===== config.mk =====
export PLATFORM = asap7
export DESIGN_NAME = serial_rr_scheduler
export DESIGN_NICKNAME = d
export VERILOG_FILES = /design/src/rtl/serial_rr_scheduler_pkg.sv /design/src/rtl/serial_rr_scheduler_rr_arbiter.sv /design/src/rtl/serial_rr_scheduler.sv
export SDC_FILE = /design/constraint.sdc
export NUM_CORES = 1
export LEC_CHECK = 0
export BUFFER_PORTS_ARGS = -buffer_cell BUFx4_ASAP7_75t_R
export CELL_PAD_IN_SITES_DETAIL_PLACEMENT = 0
export CELL_PAD_IN_SITES_GLOBAL_PLACEMENT = 2
export CORE_ASPECT_RATIO = 1.2
export CORE_MARGIN = 2.5
export CORE_UTILIZATION = 35
export CORNER = WC
export DETAILED_ROUTE_END_ITERATION = 16
export PLACE_DENSITY = 0.77
export SYNTH_ARGS = -nofsm -noshare
export SYNTH_HDL_FRONTEND = slang
export SYNTH_SLANG_ARGS = --single-unit

===== constraint.sdc =====
# times in ps, capacitances in fF
create_clock -name clk -period 590 [get_ports clk]
set_clock_uncertainty 10 [all_clocks]
set_input_delay 88.5 -clock clk [delete_from_list [all_inputs] [get_ports clk]]
set_output_delay 88.5 -clock clk [all_outputs]
set_load 1 [all_outputs]

===== src/rtl/serial_rr_scheduler_pkg.sv =====
// ---------------------------------------------------------------------------
// serial_rr_scheduler_pkg
// Shared definitions for the serial round-robin scheduler:
//   - state_t      : FSM state encoding (IDLE=0, HDR=1, PAY=2, DONE=3)
//   - DEF_NUM_CH   : default number of requesting channels
//   - DEF_LEN_W    : default header / counter width
// ---------------------------------------------------------------------------
package serial_rr_scheduler_pkg;

    typedef enum logic [1:0] {
        ST_IDLE = 2'd0,
        ST_HDR  = 2'd1,
        ST_PAY  = 2'd2,
        ST_DONE = 2'd3
    } state_t;

    localparam int DEF_NUM_CH = 4;
    localparam int DEF_LEN_W  = 4;

endpackage


===== src/rtl/serial_rr_scheduler_rr_arbiter.sv =====
// ---------------------------------------------------------------------------
// rr_arbiter
// Combinational round-robin pick. Searches req upward starting at
// rr_ptr+1, wrapping modulo NUM_CH, and returns the first set index.
// Ports:
//   req     in  NUM_CH  request vector
//   rr_ptr  in  SEL_W   last served channel (lowest priority this round)
//   winner  out SEL_W   index of the selected channel (0 when none)
//   any_req out 1       at least one request is set
// NUM_CH must be a power of two so the index addition wraps naturally.
// ---------------------------------------------------------------------------
module rr_arbiter #(
    parameter int NUM_CH = 4,
    parameter int SEL_W  = $clog2(NUM_CH)
) (
    input  logic [NUM_CH-1:0] req,
    input  logic [SEL_W-1:0]  rr_ptr,
    output logic [SEL_W-1:0]  winner,
    output logic              any_req
);

    // w_rot[k] is the request of the channel k+1 positions past rr_ptr,
    // so position 0 carries the highest priority.
    logic [SEL_W-1:0]  w_idx [NUM_CH];
    logic [NUM_CH-1:0] w_rot;

    genvar gi;
    generate
        for (gi = 0; gi < NUM_CH; gi++) begin : g_rot
            assign w_idx[gi] = rr_ptr + SEL_W'(gi + 1);
            assign w_rot[gi] = req[w_idx[gi]];
        end
    endgenerate

    // Descending scan: the lowest rotated position that is set wins last.
    always_comb begin
        winner = '0;
        for (int i = NUM_CH - 1; i >= 0; i--) begin
            if (w_rot[i]) begin
                winner = w_idx[i];
            end
        end
    end

    assign any_req = |req;

endmodule


===== src/rtl/serial_rr_scheduler.sv =====
// ---------------------------------------------------------------------------
// serial_rr_scheduler
// Shares one serial receive/forward path among NUM_CH requesters. The
// granted channel sends a LEN_W-bit length header MSB-first, then that
// many payload bits are forwarded with a valid strobe, then done pulses
// and the grant is released.
// Ports:
//   clk           in  1       rising-edge clock
//   rst           in  1       synchronous active-high reset
//   req           in  NUM_CH  per-channel level request
//   ser_in        in  NUM_CH  per-channel serial data
//   grant         out NUM_CH  registered one-hot grant, zero when idle
//   busy          out 1       FSM not in IDLE
//   ser_out       out 1       ser_in of granted channel during payload
//   ser_out_valid out 1       high during payload-forwarding cycles
//   len_out       out LEN_W   last captured header value
//   done          out 1       one-cycle end-of-transfer pulse
// ---------------------------------------------------------------------------
module serial_rr_scheduler
    import serial_rr_scheduler_pkg::*;
#(
    parameter int NUM_CH = DEF_NUM_CH,
    parameter int LEN_W  = DEF_LEN_W
) (
    input  logic              clk,
    input  logic              rst,
    input  logic [NUM_CH-1:0] req,
    input  logic [NUM_CH-1:0] ser_in,
    output logic [NUM_CH-1:0] grant,
    output logic              busy,
    output logic              ser_out,
    output logic              ser_out_valid,
    output logic [LEN_W-1:0]  len_out,
    output logic              done
);

    localparam int SEL_W = $clog2(NUM_CH);

    state_t            r_state,  w_state_next;
    logic [NUM_CH-1:0] r_grant,  w_grant_next;
    logic [SEL_W-1:0]  r_sel,    w_sel_next;
    logic [SEL_W-1:0]  r_rr_ptr, w_rr_ptr_next;
    logic [LEN_W-1:0]  r_cnt,    w_cnt_next;
    logic [LEN_W-1:0]  r_hdr,    w_hdr_next;
    logic [LEN_W-1:0]  r_len,    w_len_next;

    logic [SEL_W-1:0]  w_winner;
    logic              w_any_req;
    logic              w_ser_bit;
    logic [LEN_W-1:0]  w_hdr_shift;

    rr_arbiter #(
        .NUM_CH (NUM_CH),
        .SEL_W  (SEL_W)
    ) u_arb (
        .req     (req),
        .rr_ptr  (r_rr_ptr),
        .winner  (w_winner),
        .any_req (w_any_req)
    );

    assign w_ser_bit   = ser_in[r_sel];
    // Header value including the bit arriving this cycle; on the last
    // header cycle this is the complete length.
    assign w_hdr_shift = {r_hdr[LEN_W-2:0], w_ser_bit};

    always_comb begin
        w_state_next  = r_state;
        w_grant_next  = r_grant;
        w_sel_next    = r_sel;
        w_rr_ptr_next = r_rr_ptr;
        w_cnt_next    = r_cnt;
        w_hdr_next    = r_hdr;
        w_len_next    = r_len;
        case (r_state)
            ST_IDLE: begin
                if (w_any_req) begin
                    w_grant_next = NUM_CH'(1) << w_winner;
                    w_sel_next   = w_winner;
                    w_cnt_next   = LEN_W'(LEN_W - 1);
                    w_state_next = ST_HDR;
                end
            end
            ST_HDR: begin
                w_hdr_next = w_hdr_shift;
                w_cnt_next = r_cnt - 1'b1;
                if (r_cnt == '0) begin
                    w_len_next = w_hdr_shift;
                    if (w_hdr_shift == '0) begin
                        w_state_next = ST_DONE;
                    end else begin
                        // Counting length-1 down to 0 keeps a full-scale
                        // length inside LEN_W bits.
                        w_cnt_next   = w_hdr_shift - 1'b1;
                        w_state_next = ST_PAY;
                    end
                end
            end
            ST_PAY: begin
                w_cnt_next = r_cnt - 1'b1;
                if (r_cnt == '0) begin
                    w_state_next = ST_DONE;
                end
            end
            ST_DONE: begin
                w_grant_next  = '0;
                w_rr_ptr_next = r_sel;
                w_state_next  = ST_IDLE;
            end
            default: begin
                w_state_next = ST_IDLE;
                w_grant_next = '0;
            end
        endcase
    end

    always_ff @(posedge clk) begin
        if (rst) begin
            r_state  <= ST_IDLE;
            r_grant  <= '0;
            r_sel    <= '0;
            r_rr_ptr <= SEL_W'(NUM_CH - 1);
            r_cnt    <= '0;
            r_hdr    <= '0;
            r_len    <= '0;
        end else begin
            r_state  <= w_state_next;
            r_grant  <= w_grant_next;
            r_sel    <= w_sel_next;
            r_rr_ptr <= w_rr_ptr_next;
            r_cnt    <= w_cnt_next;
            r_hdr    <= w_hdr_next;
            r_len    <= w_len_next;
        end
    end

    assign grant         = r_grant;
    assign busy          = (r_state != ST_IDLE);
    assign ser_out_valid = (r_state == ST_PAY);
    assign ser_out       = (r_state == ST_PAY) ? w_ser_bit : 1'b0;
    assign done          = (r_state == ST_DONE);
    assign len_out       = r_len;

endmodule


Word level (Yosys, flattened, before mapping)
Index checks and enable logic that the tools add are counted.

Reduce and logical (&&, ||, !) cells: 12. Order comparisons: 5. Shifts and indexed selects: 1. Multiplexer cells: 26. $add $sub $neg: 5. Eq/ne operators: 6.

Operators with widths (count): two-way mux 4 bit (4); < comparator 2 x 3 -> 1 bit (second input constant) (5); two-way mux 2 bit (7); one-hot mux 4 bit (3 select lines) (1); binary-select mux 1 bit (select 2 bit) (5); logical NOT 4 bit (2); one-hot mux 2 bit (4 select lines) (1); one-hot mux 4 bit (2 select lines) (1); AND reduction 2 bit (4); subtractor 4 x 1 -> 4 bit (second input constant) (2); two-way mux 1 bit (7); adder 2 bit (second input constant) (2); == test 2 bit (second input constant) (2); inequality test 2 x 1 -> 1 bit (second input constant) (2); nonzero test 2 bit (2); OR reduction 4 bit (1); left shift 1 x 2 -> 4 bit (first input constant) (1); AND reduction 3 bit (1); nonzero test 3 bit (1); adder 2 x 1 -> 2 bit (second input constant) (1); == test 2 x 1 -> 1 bit (second input constant) (1); logical NOT 2 bit (1); inequality test 2 bit (second input constant) (1).

Register bits: 21. Input bits: 10.

Depth between registers and ports, before layout
Gate-level depths: netlist of the first run.

Depth after elaboration: 9. Depth in mapped cells: 7. Gate-level depth less buffers: 5.

By module
From an unflattened synthesis of the first run, not the netlist that was laid out.

Cell total of the unflattened synthesis: 162. Area total of the unflattened synthesis: 18.925 um2.

By module, submodules not included: serial_rr_scheduler (area an instance 17.583 um2, cells an instance 146, sequential area each 6.124 um2, instances 1); rr_arbiter (area an instance 1.341 um2, cells an instance 16, sequential area each 0.000 um2, instances 1).

Worst setup path after synthesis of the first run
No wires, ideal clock.

Path type: input port to flip-flop. From: input req[1]. To: register r_sel[1]. Library setup time: 27.3 ps. Arrival time: 341.5 ps. Cell stages on the path: 6. Setup slack: 211.2 ps. Cells stage by stage: BUFx6f > OR4x1 > NAND3x2 > OR2x2 > OA211x2 > BUFx3.

Word-level cells in the longest chain between the ends: 6. Elaborated cells between the ends (all ways): 14. Classes of those cells: mux: 12; reduce/logical: 2.

Ends and longest elaborated chain: from (decl) (line serial_rr_scheduler.sv:27) `input logic [NUM_CH-1:0] req,`; binary-select mux 1 bit (select 2 bit) (line serial_rr_scheduler_rr_arbiter.sv:31) `assign w_rot[gi] = req[w_idx[gi]];`; two-way mux 1 bit (implied by the code) (line serial_rr_scheduler_rr_arbiter.sv:31); two-way mux 2 bit (4 in a row) (line serial_rr_scheduler_rr_arbiter.sv:39) `if (w_rot[i]) begin`; to (signal assigned) (line serial_rr_scheduler.sv:129) `r_sel <= w_sel_next;`; to (decl) (line serial_rr_scheduler.sv:41) `logic [SEL_W-1:0] r_sel, w_sel_next;`.

Several ways; a longest one is shown, not always the timed one. The select of a mux whose other input is x is not followed. A chain may end at the register's enable or synchronous reset.

Worst setup path after layout of the first run
From: register r_state[1]. To: output ser_out.

Word-level cells in the longest chain between the ends: 2.

Ends and longest elaborated chain: from (decl) (line serial_rr_scheduler.sv:39) `state_t r_state, w_state_next;`; from (signal assigned) (line serial_rr_scheduler.sv:127) `r_state <= w_state_next;`; == test 2 bit (line serial_rr_scheduler.sv:140) `assign ser_out = (r_state == ST_PAY) ? w_ser_bit : 1'b0;`; two-way mux 1 bit (line serial_rr_scheduler.sv:140); to (decl) (line serial_rr_scheduler.sv:31) `output logic ser_out,`.

Every way passes these cells.

==> impl_metrics.prom, run 1 <==
# TYPE chip_impl_metric gauge
chip_impl_metric{name="ant_nets",unit=""} 0
chip_impl_metric{name="simple_gate_share_of_the_synthesized_area",unit=""} 0.275
chip_impl_info{name="timing.critical_path.cells",value="INVx2, AND2x2, AND3x1, BUFx4"} 1
chip_impl_metric{name="synth_adder_area_share",unit=""} 0
chip_impl_metric{name="drt_drc_violations_left",unit=""} 0
chip_impl_info{name="synth-main-ff-cell",value="DFFHQNx1_ASAP7_75t_R"} 1
chip_impl_metric{name="dpl-instance-area",unit="µm²"} 21.6
chip_impl_info{name="critical_path.startpoint_type",value="register"} 1
chip_impl_metric{name="timing.critical_path.fanout_max",unit=""} 9
chip_impl_metric{name="wirelength_m2",unit="µm"} 136
chip_impl_info{name="cts_root_buf",value="BUFx2_ASAP7_75t_R"} 1
chip_impl_metric{name="first_pass_grt_wire_length",unit="µm"} 603
chip_impl_metric{name="max-cap-violations",unit=""} 0
chip_impl_metric{name="finalSetupViolCount",unit=""} 0
chip_impl_info{name="critical_path_top_delay_cell",value="DFFHQNx1_ASAP7_75t_R"} 1
chip_impl_metric{name="dr_wl_m3",unit="µm"} 184
chip_impl_metric{name="die-area",unit="µm²"} 154
chip_impl_metric{name="dieHeight",unit="µm"} 13.1
chip_impl_metric{name="placed_wire_length_estimate_after_detailed_placement",unit="µm"} 304
chip_impl_metric{name="areaGrowthSynthToFinish",unit="%"} 14.6
chip_impl_info{name="worstHoldPathType",value="input port to register"} 1
chip_impl_metric{name="timing.max_slew.rel_slack",unit=""} 0.544
chip_impl_metric{name="power.density_cell_area",unit="mW/mm²"} 6280
chip_impl_info{name="synth_area_leaders",value="DFFHQNx1_ASAP7_75t_R 32%, NAND2x1_ASAP7_75t_R 8.2%, OA211x2_ASAP7_75t_R 6.1%"} 1
chip_impl_metric{name="floorplan.initialDensity",unit=""} 0.367
chip_impl_metric{name="max_clock_freq",unit="MHz"} 2060
chip_impl_metric{name="numCtsBuffers",unit=""} 3
chip_impl_metric{name="synth_compound_area_frac",unit=""} 0.264
chip_impl_metric{name="grt_pass1_vias",unit=""} 1277
chip_impl_metric{name="fraction_of_layout_instances_using_a_drive_strength_above_1",unit=""} 0.392
chip_impl_metric{name="p_leak",unit="nW"} 259
chip_impl_metric{name="finalWorstPathRequiredPeriod",unit="ps"} 485
chip_impl_metric{name="final-instance-count-excl-fill",unit=""} 224
chip_impl_metric{name="synthesis.yosys.warnings",unit=""} 1
chip_impl_metric{name="m4WireLength",unit="µm"} 30
chip_impl_metric{name="syn_area",unit="µm²"} 19.2
chip_impl_info{name="crit_start",value="r_state[1]"} 1
chip_impl_metric{name="timing.final.hold_violations",unit=""} 0
chip_impl_metric{name="final_net_count",unit=""} 177
chip_impl_info{name="criticalPathCategory",value="register to output port"} 1
chip_impl_metric{name="cts_hold_buf",unit=""} 0
chip_impl_metric{name="ys_async_sr_fraction",unit=""} 0
chip_impl_metric{name="numPlacedInstances",unit=""} 220
chip_impl_metric{name="final.period_utilization",unit=""} 0.823
chip_impl_metric{name="power.ir.vdd_worst",unit="V"} 0.00114
chip_impl_metric{name="detailed_router_s_first_iteration_violation_count",unit=""} 34
chip_impl_info{name="grt_setup_unrepaired",value="no"} 1
chip_impl_metric{name="design_area",unit="µm²"} 22.0
chip_impl_metric{name="yosys.area_share.xor_xnor",unit=""} 0.0167
chip_impl_metric{name="synth_top_cell_area_share",unit=""} 0.319
chip_impl_metric{name="die_width",unit="µm"} 11.8
chip_impl_metric{name="route.final.wire_length",unit="µm"} 372
chip_impl_metric{name="grt_overflow",unit=""} 0
chip_impl_metric{name="grt_max_degree",unit=""} 16
chip_impl_info{name="cp-end-kind",value="output port"} 1
chip_impl_metric{name="max_stage_delay",unit="ps"} 140
chip_impl_metric{name="num_rows",unit=""} 29
chip_impl_metric{name="syn_nets",unit=""} 167
chip_impl_info{name="synth_comb_area_leader",value="simple AND/OR/NAND/NOR gates"} 1
chip_impl_metric{name="core_area",unit="µm²"} 52.4
chip_impl_metric{name="vias_per_cell",unit=""} 5.66
chip_impl_metric{name="port-buffer-count",unit=""} 21
chip_impl_metric{name="gpl.final_weighted_congestion",unit=""} 0.481
chip_impl_metric{name="slew_viol_final",unit=""} 0
chip_impl_metric{name="worstSkewPairLatency",unit="ps"} 70
chip_impl_metric{name="critical_path_required",unit="ps"} 492
chip_impl_metric{name="synthesis_stage_register_bit_count",unit=""} 21
chip_impl_info{name="hp-start",value="rst"} 1
chip_impl_info{name="layout_common_cells",value="21 x INVx1_ASAP7_75t_R, 21 x DFFHQNx1_ASAP7_75t_R, 21 x BUFx4_ASAP7_75t_R, 18 x NAND2x1_ASAP7_75t_R"} 1
chip_impl_metric{name="dr.pass1.iters",unit=""} 2
chip_impl_metric{name="post_cts_resized",unit=""} 0
chip_impl_info{name="outcome",value="complete, no violations"} 1
chip_impl_metric{name="antenna_cells",unit=""} 0
chip_impl_metric{name="synth_cell_type_count",unit=""} 36
chip_impl_metric{name="postSynthAreaPerCell",unit="µm²"} 0.122
chip_impl_metric{name="gr_util_all_layers",unit=""} 0.0298
chip_impl_metric{name="clk_path_buf_depth",unit=""} 2
chip_impl_info{name="rr_startpoint",value="r_cnt[0]"} 1
chip_impl_info{name="synth_area_leader_cell",value="DFFHQNx1_ASAP7_75t_R"} 1
chip_impl_metric{name="post_drt_wl_per_cell",unit="µm"} 1.66
chip_impl_metric{name="measured_slew_at_the_worst_slew_check_pin",unit="ps"} 146
chip_impl_metric{name="cts_setup_buffers",unit=""} 0
chip_impl_metric{name="crit_arrival",unit="ps"} 387
chip_impl_metric{name="h-tree-depth",unit=""} 1
chip_impl_metric{name="synth_cells",unit=""} 157
chip_impl_metric{name="clkTransAtPathRegs",unit="ps"} 59
chip_impl_info{name="tritoncts",value="done"} 1
chip_impl_metric{name="detailroute.via_count",unit=""} 1268
chip_impl_metric{name="io-pin-count",unit=""} 22
chip_impl_metric{name="timing.setup.tns",unit="ps"} 0
chip_impl_metric{name="clkSinkCount",unit=""} 21
chip_impl_metric{name="sequential_area_share_after_synthesis",unit=""} 0.319
[cell usage after synthesis, drive strengths merged (2+ instances only)]
cell    count
AND2        9
AND3        7
AND4        2
AO21       11
AO211       2
AOI21       3
BUF        16
DFFHQN     21
INV        22
NAND2      18
NAND3       3
NOR2        6
OA21        5
OA211      10
OAI21       2
OR2         4
OR3         3
OR4         2
[stage by stage]
step / utilization / hold WS, ps / total power [mW] / worst slack, ps
finish: 0.420 / 28.4 / 0.138 / 105
global route: 0.420 / 25.7 / 0.144 / 86.0
CTS: 0.420 / 28.0 / 0.139 / 102
detailed placement: 0.412 / 93.0 / 0.120 / 182
global placement: 0.412 / 93.1 / 0.120 / 189
floorplan: - / 71.5 / 0.113 / 211
[kinds of logic after synthesis]
logic type	after synthesis
compound gates	41
xor+xnor	2
buf+inv	38
flops	21
simple gates	55
[per-layer routing]
layer	share of wire	global-route usage
M2	0.37	0.0555
M3	0.49	0.0599
M4	0.081	0.0167
M5	0.054	0.0128
M6	0	0
M7	0	0
[flip-flops by register name (all words and copies together) (netlist names)]
| name | cells |
|---|---|
| grant | 4 |
| len_out | 4 |
| r_cnt | 4 |
| r_hdr | 3 |
| r_rr_ptr | 2 |
| r_sel | 2 |
| r_state | 2 |
[critical path: cells and delay by family, from the launching register on]
kind	cells	cell delay, ps
buffers and inverters	2	69
DFF	1	140
and+or+nand+nor	2	105
[path summary, 6_finish.rpt]
kind                   end  slack [ps]  cells after the start
hold / removal    r_sel[0]          28                      2
setup reg to reg  r_cnt[2]         179                      5
setup / recovery   ser_out         105                      4
hold reg to reg   grant[1]          93                      3
[area by class of cell]
type | count | area, µm²
multi-input combinational | 98 | 10.7
inverter | 22 | 0.977
clock buffer | 4 | 0.423
timing repair buffer | 21 | 2.14
tap | 58 | 1.69
fill | 284 | 30.4
sequential | 21 | 6.12
[power by group]
part           internal, mW  switching [mW]
combinational        0.0337          0.0301
sequential           0.0460         0.00819
clock               0.00968          0.0104
(Power assumes the default switching activity.)
==> inputs of run 2 (changes only) <==
- clock period: 590 -> 450 ps (I/O delays scaled with it)
==> impl_metrics.prom, run 2 (synthesis results as in run 1) <==
# TYPE chip_impl_metric gauge
chip_impl_info{name="timing.critical_path.max_delay_family",value="flip-flops"} 1
chip_impl_metric{name="ff2ff_setup_slack",unit="ps"} 50
chip_impl_metric{name="final.period_utilization",unit=""} 0.969
chip_impl_metric{name="slew_viol_final",unit=""} 0
chip_impl_metric{name="critical_path_required",unit="ps"} 373
chip_impl_metric{name="clkTransAtPathRegs",unit="ps"} 57
chip_impl_metric{name="total_power",unit="µW"} 177
chip_impl_metric{name="grt_overflow",unit=""} 0
chip_impl_metric{name="worst_hold_path.num_cells",unit=""} 2
chip_impl_metric{name="power.clock.fraction",unit=""} 0.115
chip_impl_metric{name="max_stage_delay",unit="ps"} 115
chip_impl_metric{name="fillerInstances",unit=""} 277
chip_impl_metric{name="power.density_cell_area",unit="mW/mm²"} 7980
chip_impl_metric{name="timing.setup.tns",unit="ps"} 0
chip_impl_info{name="criticalPathCategory",value="register to output port"} 1
chip_impl_metric{name="final_net_count",unit=""} 180
chip_impl_info{name="critical_path.startpoint_type",value="register"} 1
chip_impl_info{name="outcome",value="complete, no violations"} 1
chip_impl_metric{name="worstSkewPairLatency",unit="ps"} 70
chip_impl_metric{name="max-cap-violations",unit=""} 0
chip_impl_metric{name="wirelength_m2",unit="µm"} 137
chip_impl_metric{name="num_rows",unit=""} 29
chip_impl_info{name="worstHoldPathType",value="input port to register"} 1
chip_impl_metric{name="areaGrowthSynthToFinish",unit="%"} 15.3
chip_impl_metric{name="grt_max_degree",unit=""} 12
chip_impl_metric{name="detailroute.via_count",unit=""} 1309
chip_impl_info{name="rr_startpoint",value="r_sel[0]"} 1
chip_impl_metric{name="timing.final.hold_violations",unit=""} 0
chip_impl_metric{name="gr_util_all_layers",unit=""} 0.0300
chip_impl_info{name="timing.critical_path.cells",value="INVx1, AO211x2, AND3x1, BUFx4"} 1
chip_impl_metric{name="m4WireLength",unit="µm"} 35
chip_impl_info{name="top_layer_used",value="M5"} 1
chip_impl_metric{name="vias_per_cell",unit=""} 5.77
chip_impl_info{name="cts_root_buf",value="BUFx2_ASAP7_75t_R"} 1
chip_impl_metric{name="die-area",unit="µm²"} 154
chip_impl_info{name="grt_setup_unrepaired",value="no"} 1
chip_impl_metric{name="finalWorstPathRequiredPeriod",unit="ps"} 436
chip_impl_metric{name="port-buffer-count",unit=""} 21
chip_impl_metric{name="dr_wl_m3",unit="µm"} 185
chip_impl_metric{name="measured_slew_at_the_worst_slew_check_pin",unit="ps"} 84.5
chip_impl_metric{name="io-pin-count",unit=""} 22
chip_impl_metric{name="power_switching",unit="µW"} 64.0
chip_impl_metric{name="dieHeight",unit="µm"} 13.1
chip_impl_metric{name="antenna_cells",unit=""} 0
chip_impl_metric{name="drt_drc_violations_left",unit=""} 0
chip_impl_metric{name="placed_wire_length_estimate_after_detailed_placement",unit="µm"} 307
chip_impl_metric{name="power.ir.vdd_worst",unit="V"} 0.00151
chip_impl_info{name="critical_path_top_delay_cell",value="DFFHQNx1_ASAP7_75t_R"} 1
chip_impl_metric{name="clkSinkCount",unit=""} 21
chip_impl_info{name="hp-start",value="rst"} 1
chip_impl_info{name="layout_common_cells",value="21 x INVx1_ASAP7_75t_R, 21 x BUFx4_ASAP7_75t_R, 19 x DFFHQNx1_ASAP7_75t_R, 18 x NAND2x1_ASAP7_75t_R"} 1
chip_impl_metric{name="floorplan.initialDensity",unit=""} 0.367
chip_impl_metric{name="p_int",unit="µW"} 112
chip_impl_metric{name="final_util",unit=""} 0.422
chip_impl_metric{name="core_area",unit="µm²"} 52.4
chip_impl_metric{name="max_clock_freq",unit="MHz"} 2290
chip_impl_metric{name="path_buf_inv",unit=""} 2
chip_impl_metric{name="finalSetupViolCount",unit=""} 0
chip_impl_metric{name="detailed_router_s_first_iteration_violation_count",unit=""} 33
chip_impl_info{name="cp-end-kind",value="output port"} 1
chip_impl_metric{name="crit_arrival",unit="ps"} 359
chip_impl_metric{name="h-tree-depth",unit=""} 1
chip_impl_metric{name="die_width",unit="µm"} 11.8
chip_impl_metric{name="dr.pass1.iters",unit=""} 3
chip_impl_metric{name="pwr-share-comb",unit=""} 0.486
chip_impl_metric{name="fraction_of_layout_instances_using_a_drive_strength_above_1",unit=""} 0.414
chip_impl_metric{name="sequentialPowerShare",unit=""} 0.399
chip_impl_metric{name="gpl.final_weighted_congestion",unit=""} 0.491
chip_impl_metric{name="p_leak",unit="nW"} 261
chip_impl_metric{name="switching_share",unit=""} 0.362
chip_impl_metric{name="post_drt_wl_per_cell",unit="µm"} 1.70
chip_impl_metric{name="timing.critical_path.fanout_max",unit=""} 5
chip_impl_metric{name="multi_input_comb_area",unit="µm²"} 10.7
chip_impl_metric{name="timing.max_slew.rel_slack",unit=""} 0.736
chip_impl_metric{name="clk_path_buf_depth",unit=""} 2
chip_impl_metric{name="numCtsBuffers",unit=""} 3
chip_impl_metric{name="cells_on_worst_reg2reg_path",unit=""} 5
chip_impl_info{name="tritoncts",value="done"} 1
chip_impl_metric{name="ff_latch_area",unit="µm²"} 6.15
chip_impl_metric{name="grt_pass1_vias",unit=""} 1269
chip_impl_metric{name="ant_nets",unit=""} 0
chip_impl_info{name="worstReg2RegEnd",value="r_cnt[3]"} 1
chip_impl_info{name="whs_endpoint",value="r_sel[0]"} 1
chip_impl_metric{name="route.final.wire_length",unit="µm"} 385
chip_impl_metric{name="first_pass_grt_wire_length",unit="µm"} 601
[run 2: changes by cell type in the layout (fill, tap and decap cells not counted), sizes merged]
cell	previous run	this run
BUF	25	28
[run 2: worst register-to-register path: stages (launching register included)]
cell	delay, ps
DFFHQNx1_ASAP7_75t_R	115
AND2x2_ASAP7_75t_R	49
AO211x2_ASAP7_75t_R	45
AO21x2_ASAP7_75t_R	55
OR4x1_ASAP7_75t_R	64
AO33x2_ASAP7_75t_R	63
[run 2: area by class of cell]
class / count / share of cell area
clock buffer: 4 / 0.0132
tap: 58 / 0.0764
inverter: 22 / 0.0441
multi-input combinational: 98 / 0.482
timing repair buffer: 24 / 0.107
sequential: 21 / 0.278
[run 2: power groups by stage]
stage          clock (mW)  sequential, mW  combinational, mW
2_1_floorplan           0          0.0690             0.0787
3_3_place_gp            0          0.0729             0.0848
3_5_place_dp            0          0.0730             0.0853
4_1_cts            0.0210          0.0704             0.0869
5_1_grt            0.0220          0.0714             0.0908
6_report           0.0203          0.0705             0.0859
[run 2: repair_timing]
item	4_1_cts	5_1_grt
setup buffers	1	0
gates resized for setup	1	1
endpoints found under the setup margin	2	2
cloned	0	0
hold buffers	0	0
endpoints found under the hold margin	0	0
[run 2: per-layer routing]
| metal | global-route usage | up-vias |
|---|---|---|
| M1 | - | 544 |
| M2 | 0.0542 | 701 |
| M3 | 0.0596 | 51 |
| M4 | 0.0167 | 13 |
| M5 | 0.0164 | 0 |
| M6 | 0 | 0 |
| M7 | 0 | - |
[run 2: how the worst max path moves through the flow]
stage / startpoint / to / depth (start not counted)
after global placement: r_sel[0] / r_cnt[3] / 5
after floorplan: r_sel[0] / r_cnt[3] / 5
after CTS: r_state[0] / ser_out / 3
after detailed placement: r_sel[0] / r_cnt[3] / 5
after global routing: r_sel[0] / ser_out / 4
final: r_sel[0] / ser_out / 4
[run 2: metrics by stage]
step                      area, µm²  setup slack, ps  instances  hold slack, ps
after CTS                      22.1             7.06        227            8.56
after global placement         21.8             61.1        222            93.1
after detailed placement       21.8             59.0        222            92.6
final                          22.1             14.0        227            9.67
after floorplan                19.2             79.1        157            50.5
after global routing           22.1             2.10        227            6.41
==> inputs of run 3 (changes only) <==
- CORE_ASPECT_RATIO: 1.2 -> unset
- SKIP_CTS_REPAIR_TIMING: unset -> 1
==> impl_metrics.prom, run 3 (synthesis results as in run 1) <==
# TYPE chip_impl_metric gauge
chip_impl_info{name="outcome",value="complete, no violations"} 1
chip_impl_metric{name="detailed_router_s_first_iteration_violation_count",unit=""} 45
chip_impl_metric{name="setup_ws",unit="ps"} 21.4
chip_impl_info{name="critical_path_top_delay_cell",value="DFFHQNx2_ASAP7_75t_R"} 1
chip_impl_metric{name="first_pass_grt_wire_length",unit="µm"} 613
chip_impl_metric{name="final_util",unit=""} 0.432
chip_impl_metric{name="final.hold.worst_slack",unit="ps"} 5.64
chip_impl_metric{name="design_area",unit="µm²"} 22.3
chip_impl_metric{name="dr_wl_m3",unit="µm"} 181
chip_impl_metric{name="worstSkewPairLatency",unit="ps"} 71
chip_impl_info{name="timing.critical_path.max_delay_family",value="flip-flops"} 1
chip_impl_metric{name="detailroute.via_count",unit=""} 1293
chip_impl_metric{name="io-pin-count",unit=""} 22
chip_impl_metric{name="power.ir.vdd_worst",unit="V"} 0.00155
chip_impl_info{name="cp-end-kind",value="output port"} 1
chip_impl_metric{name="clk_path_buf_depth",unit=""} 2
chip_impl_info{name="timing.critical_path.cells",value="INVx2, AND2x2, AND3x1, BUFx4"} 1
chip_impl_metric{name="core_area",unit="µm²"} 51.6
chip_impl_metric{name="post_drt_wl_per_cell",unit="µm"} 1.73
chip_impl_metric{name="timing.critical_path.fanout_max",unit=""} 9
chip_impl_metric{name="areaGrowthSynthToFinish",unit="%"} 15.9
chip_impl_metric{name="h-tree-depth",unit=""} 1
chip_impl_metric{name="finalSetupViolCount",unit=""} 0
chip_impl_metric{name="total_power",unit="µW"} 184
chip_impl_metric{name="fraction_of_layout_instances_using_a_drive_strength_above_1",unit=""} 0.427
chip_impl_metric{name="ant_nets",unit=""} 0
chip_impl_metric{name="timing.max_slew.rel_slack",unit=""} 0.546
chip_impl_metric{name="path_buf_inv",unit=""} 2
chip_impl_info{name="most_common_cell_after_layout_fill_and_taps_aside",value="BUFx4_ASAP7_75t_R"} 1
chip_impl_metric{name="measured_slew_at_the_worst_slew_check_pin",unit="ps"} 145
chip_impl_metric{name="clkSinkCount",unit=""} 21
chip_impl_metric{name="antenna_cells",unit=""} 0
chip_impl_metric{name="port-buffer-count",unit=""} 21
chip_impl_metric{name="crit_arrival",unit="ps"} 351
chip_impl_metric{name="vias_per_cell",unit=""} 5.80
chip_impl_metric{name="gpl.final_weighted_congestion",unit=""} 0.521
chip_impl_metric{name="numCtsBuffers",unit=""} 3
chip_impl_metric{name="floorplan.initialDensity",unit=""} 0.373
chip_impl_info{name="layout_common_cells",value="21 x BUFx4_ASAP7_75t_R, 20 x INVx1_ASAP7_75t_R, 19 x DFFHQNx1_ASAP7_75t_R, 18 x NAND2x1_ASAP7_75t_R"} 1
chip_impl_metric{name="die-area",unit="µm²"} 154
chip_impl_metric{name="max_stage_delay",unit="ps"} 118
chip_impl_info{name="criticalPathCategory",value="register to output port"} 1
chip_impl_metric{name="max_clock_freq",unit="MHz"} 2330
chip_impl_info{name="worstHoldPathType",value="input port to register"} 1
chip_impl_metric{name="final.period_utilization",unit=""} 0.952
chip_impl_metric{name="dp_worst_setup_slack",unit="ps"} 69.0
chip_impl_metric{name="num_rows",unit=""} 26
chip_impl_metric{name="drt_drc_violations_left",unit=""} 0
chip_impl_metric{name="critical_path_required",unit="ps"} 373
chip_impl_metric{name="grt_overflow",unit=""} 0
chip_impl_metric{name="die_width",unit="µm"} 12.4
chip_impl_metric{name="p_leak",unit="nW"} 267
chip_impl_metric{name="gr_util_all_layers",unit=""} 0.0314
chip_impl_info{name="grt_setup_unrepaired",value="no"} 1
chip_impl_metric{name="timing.setup.tns",unit="ps"} 0
chip_impl_metric{name="numPlacedInstances",unit=""} 216
chip_impl_metric{name="m4WireLength",unit="µm"} 18
chip_impl_info{name="cts_root_buf",value="BUFx2_ASAP7_75t_R"} 1
chip_impl_metric{name="final_net_count",unit=""} 182
chip_impl_metric{name="slew_viol_final",unit=""} 0
chip_impl_metric{name="grt_max_degree",unit=""} 16
chip_impl_info{name="tritoncts",value="done"} 1
chip_impl_metric{name="dpl-instance-area",unit="µm²"} 21.6
chip_impl_metric{name="wirelength_m2",unit="µm"} 151
chip_impl_metric{name="max-cap-violations",unit=""} 0
chip_impl_metric{name="placed_wire_length_estimate_after_detailed_placement",unit="µm"} 310
chip_impl_metric{name="dieHeight",unit="µm"} 12.4
chip_impl_info{name="critical_path.startpoint_type",value="register"} 1
chip_impl_metric{name="finalWorstPathRequiredPeriod",unit="ps"} 429
chip_impl_metric{name="clkTransAtPathRegs",unit="ps"} 60
chip_impl_metric{name="route.final.wire_length",unit="µm"} 385
chip_impl_metric{name="power.density_cell_area",unit="mW/mm²"} 8280
chip_impl_metric{name="final-instance-count-excl-fill",unit=""} 223
chip_impl_metric{name="grt_pass1_vias",unit=""} 1251
chip_impl_metric{name="dr.pass1.iters",unit=""} 3
chip_impl_metric{name="timing.final.hold_violations",unit=""} 0
## run 3: cell types whose count changed in the layout (fill, tap and decap cells not counted)
cell	change
BUFx10_ASAP7_75t_R	+1
BUFx2_ASAP7_75t_R	+1
INVx1_ASAP7_75t_R	-1
INVx2_ASAP7_75t_R	+1
## run 3: worst paths after layout
kind | from | to | slack, ps | cells after the start
max | r_state[1] | ser_out | 21 | 4
min | rst | r_sel[0] | 6 | 2
max reg2reg | r_sel[0] | r_cnt[3] | 58 | 5
min reg2reg | grant[3] | grant[3] | 93 | 3
## run 3: layer usage
| metal | track usage | vias up | share of wire |
|---|---|---|---|
| M3 | 0.0599 | 37 | 0.47 |
| M1 | - | 548 | - |
| M6 | 0 | 0 | 0 |
| M2 | 0.0635 | 688 | 0.39 |
| M5 | 0.0190 | 0 | 0.086 |
| M7 | 0 | - | 0 |
| M4 | 0.0110 | 20 | 0.047 |
## run 3: report_power, final
group / switching [mW] / total (mW) / internal [mW]
logic: 0.0423 / 0.0886 / 0.0461
registers: 0.00831 / 0.0690 / 0.0606
clock network: 0.0140 / 0.0267 / 0.0127
total: 0.0646 / 0.184 / 0.119
## run 3: cell type report
type                    count  area, µm²
well taps                  52       1.52
repair buffers             26       2.51
inverters                  22      0.991
flip-flops and latches     21       6.15
fillers                   279       29.3
clock buffers               4      0.423
multi-input cells          98       10.7
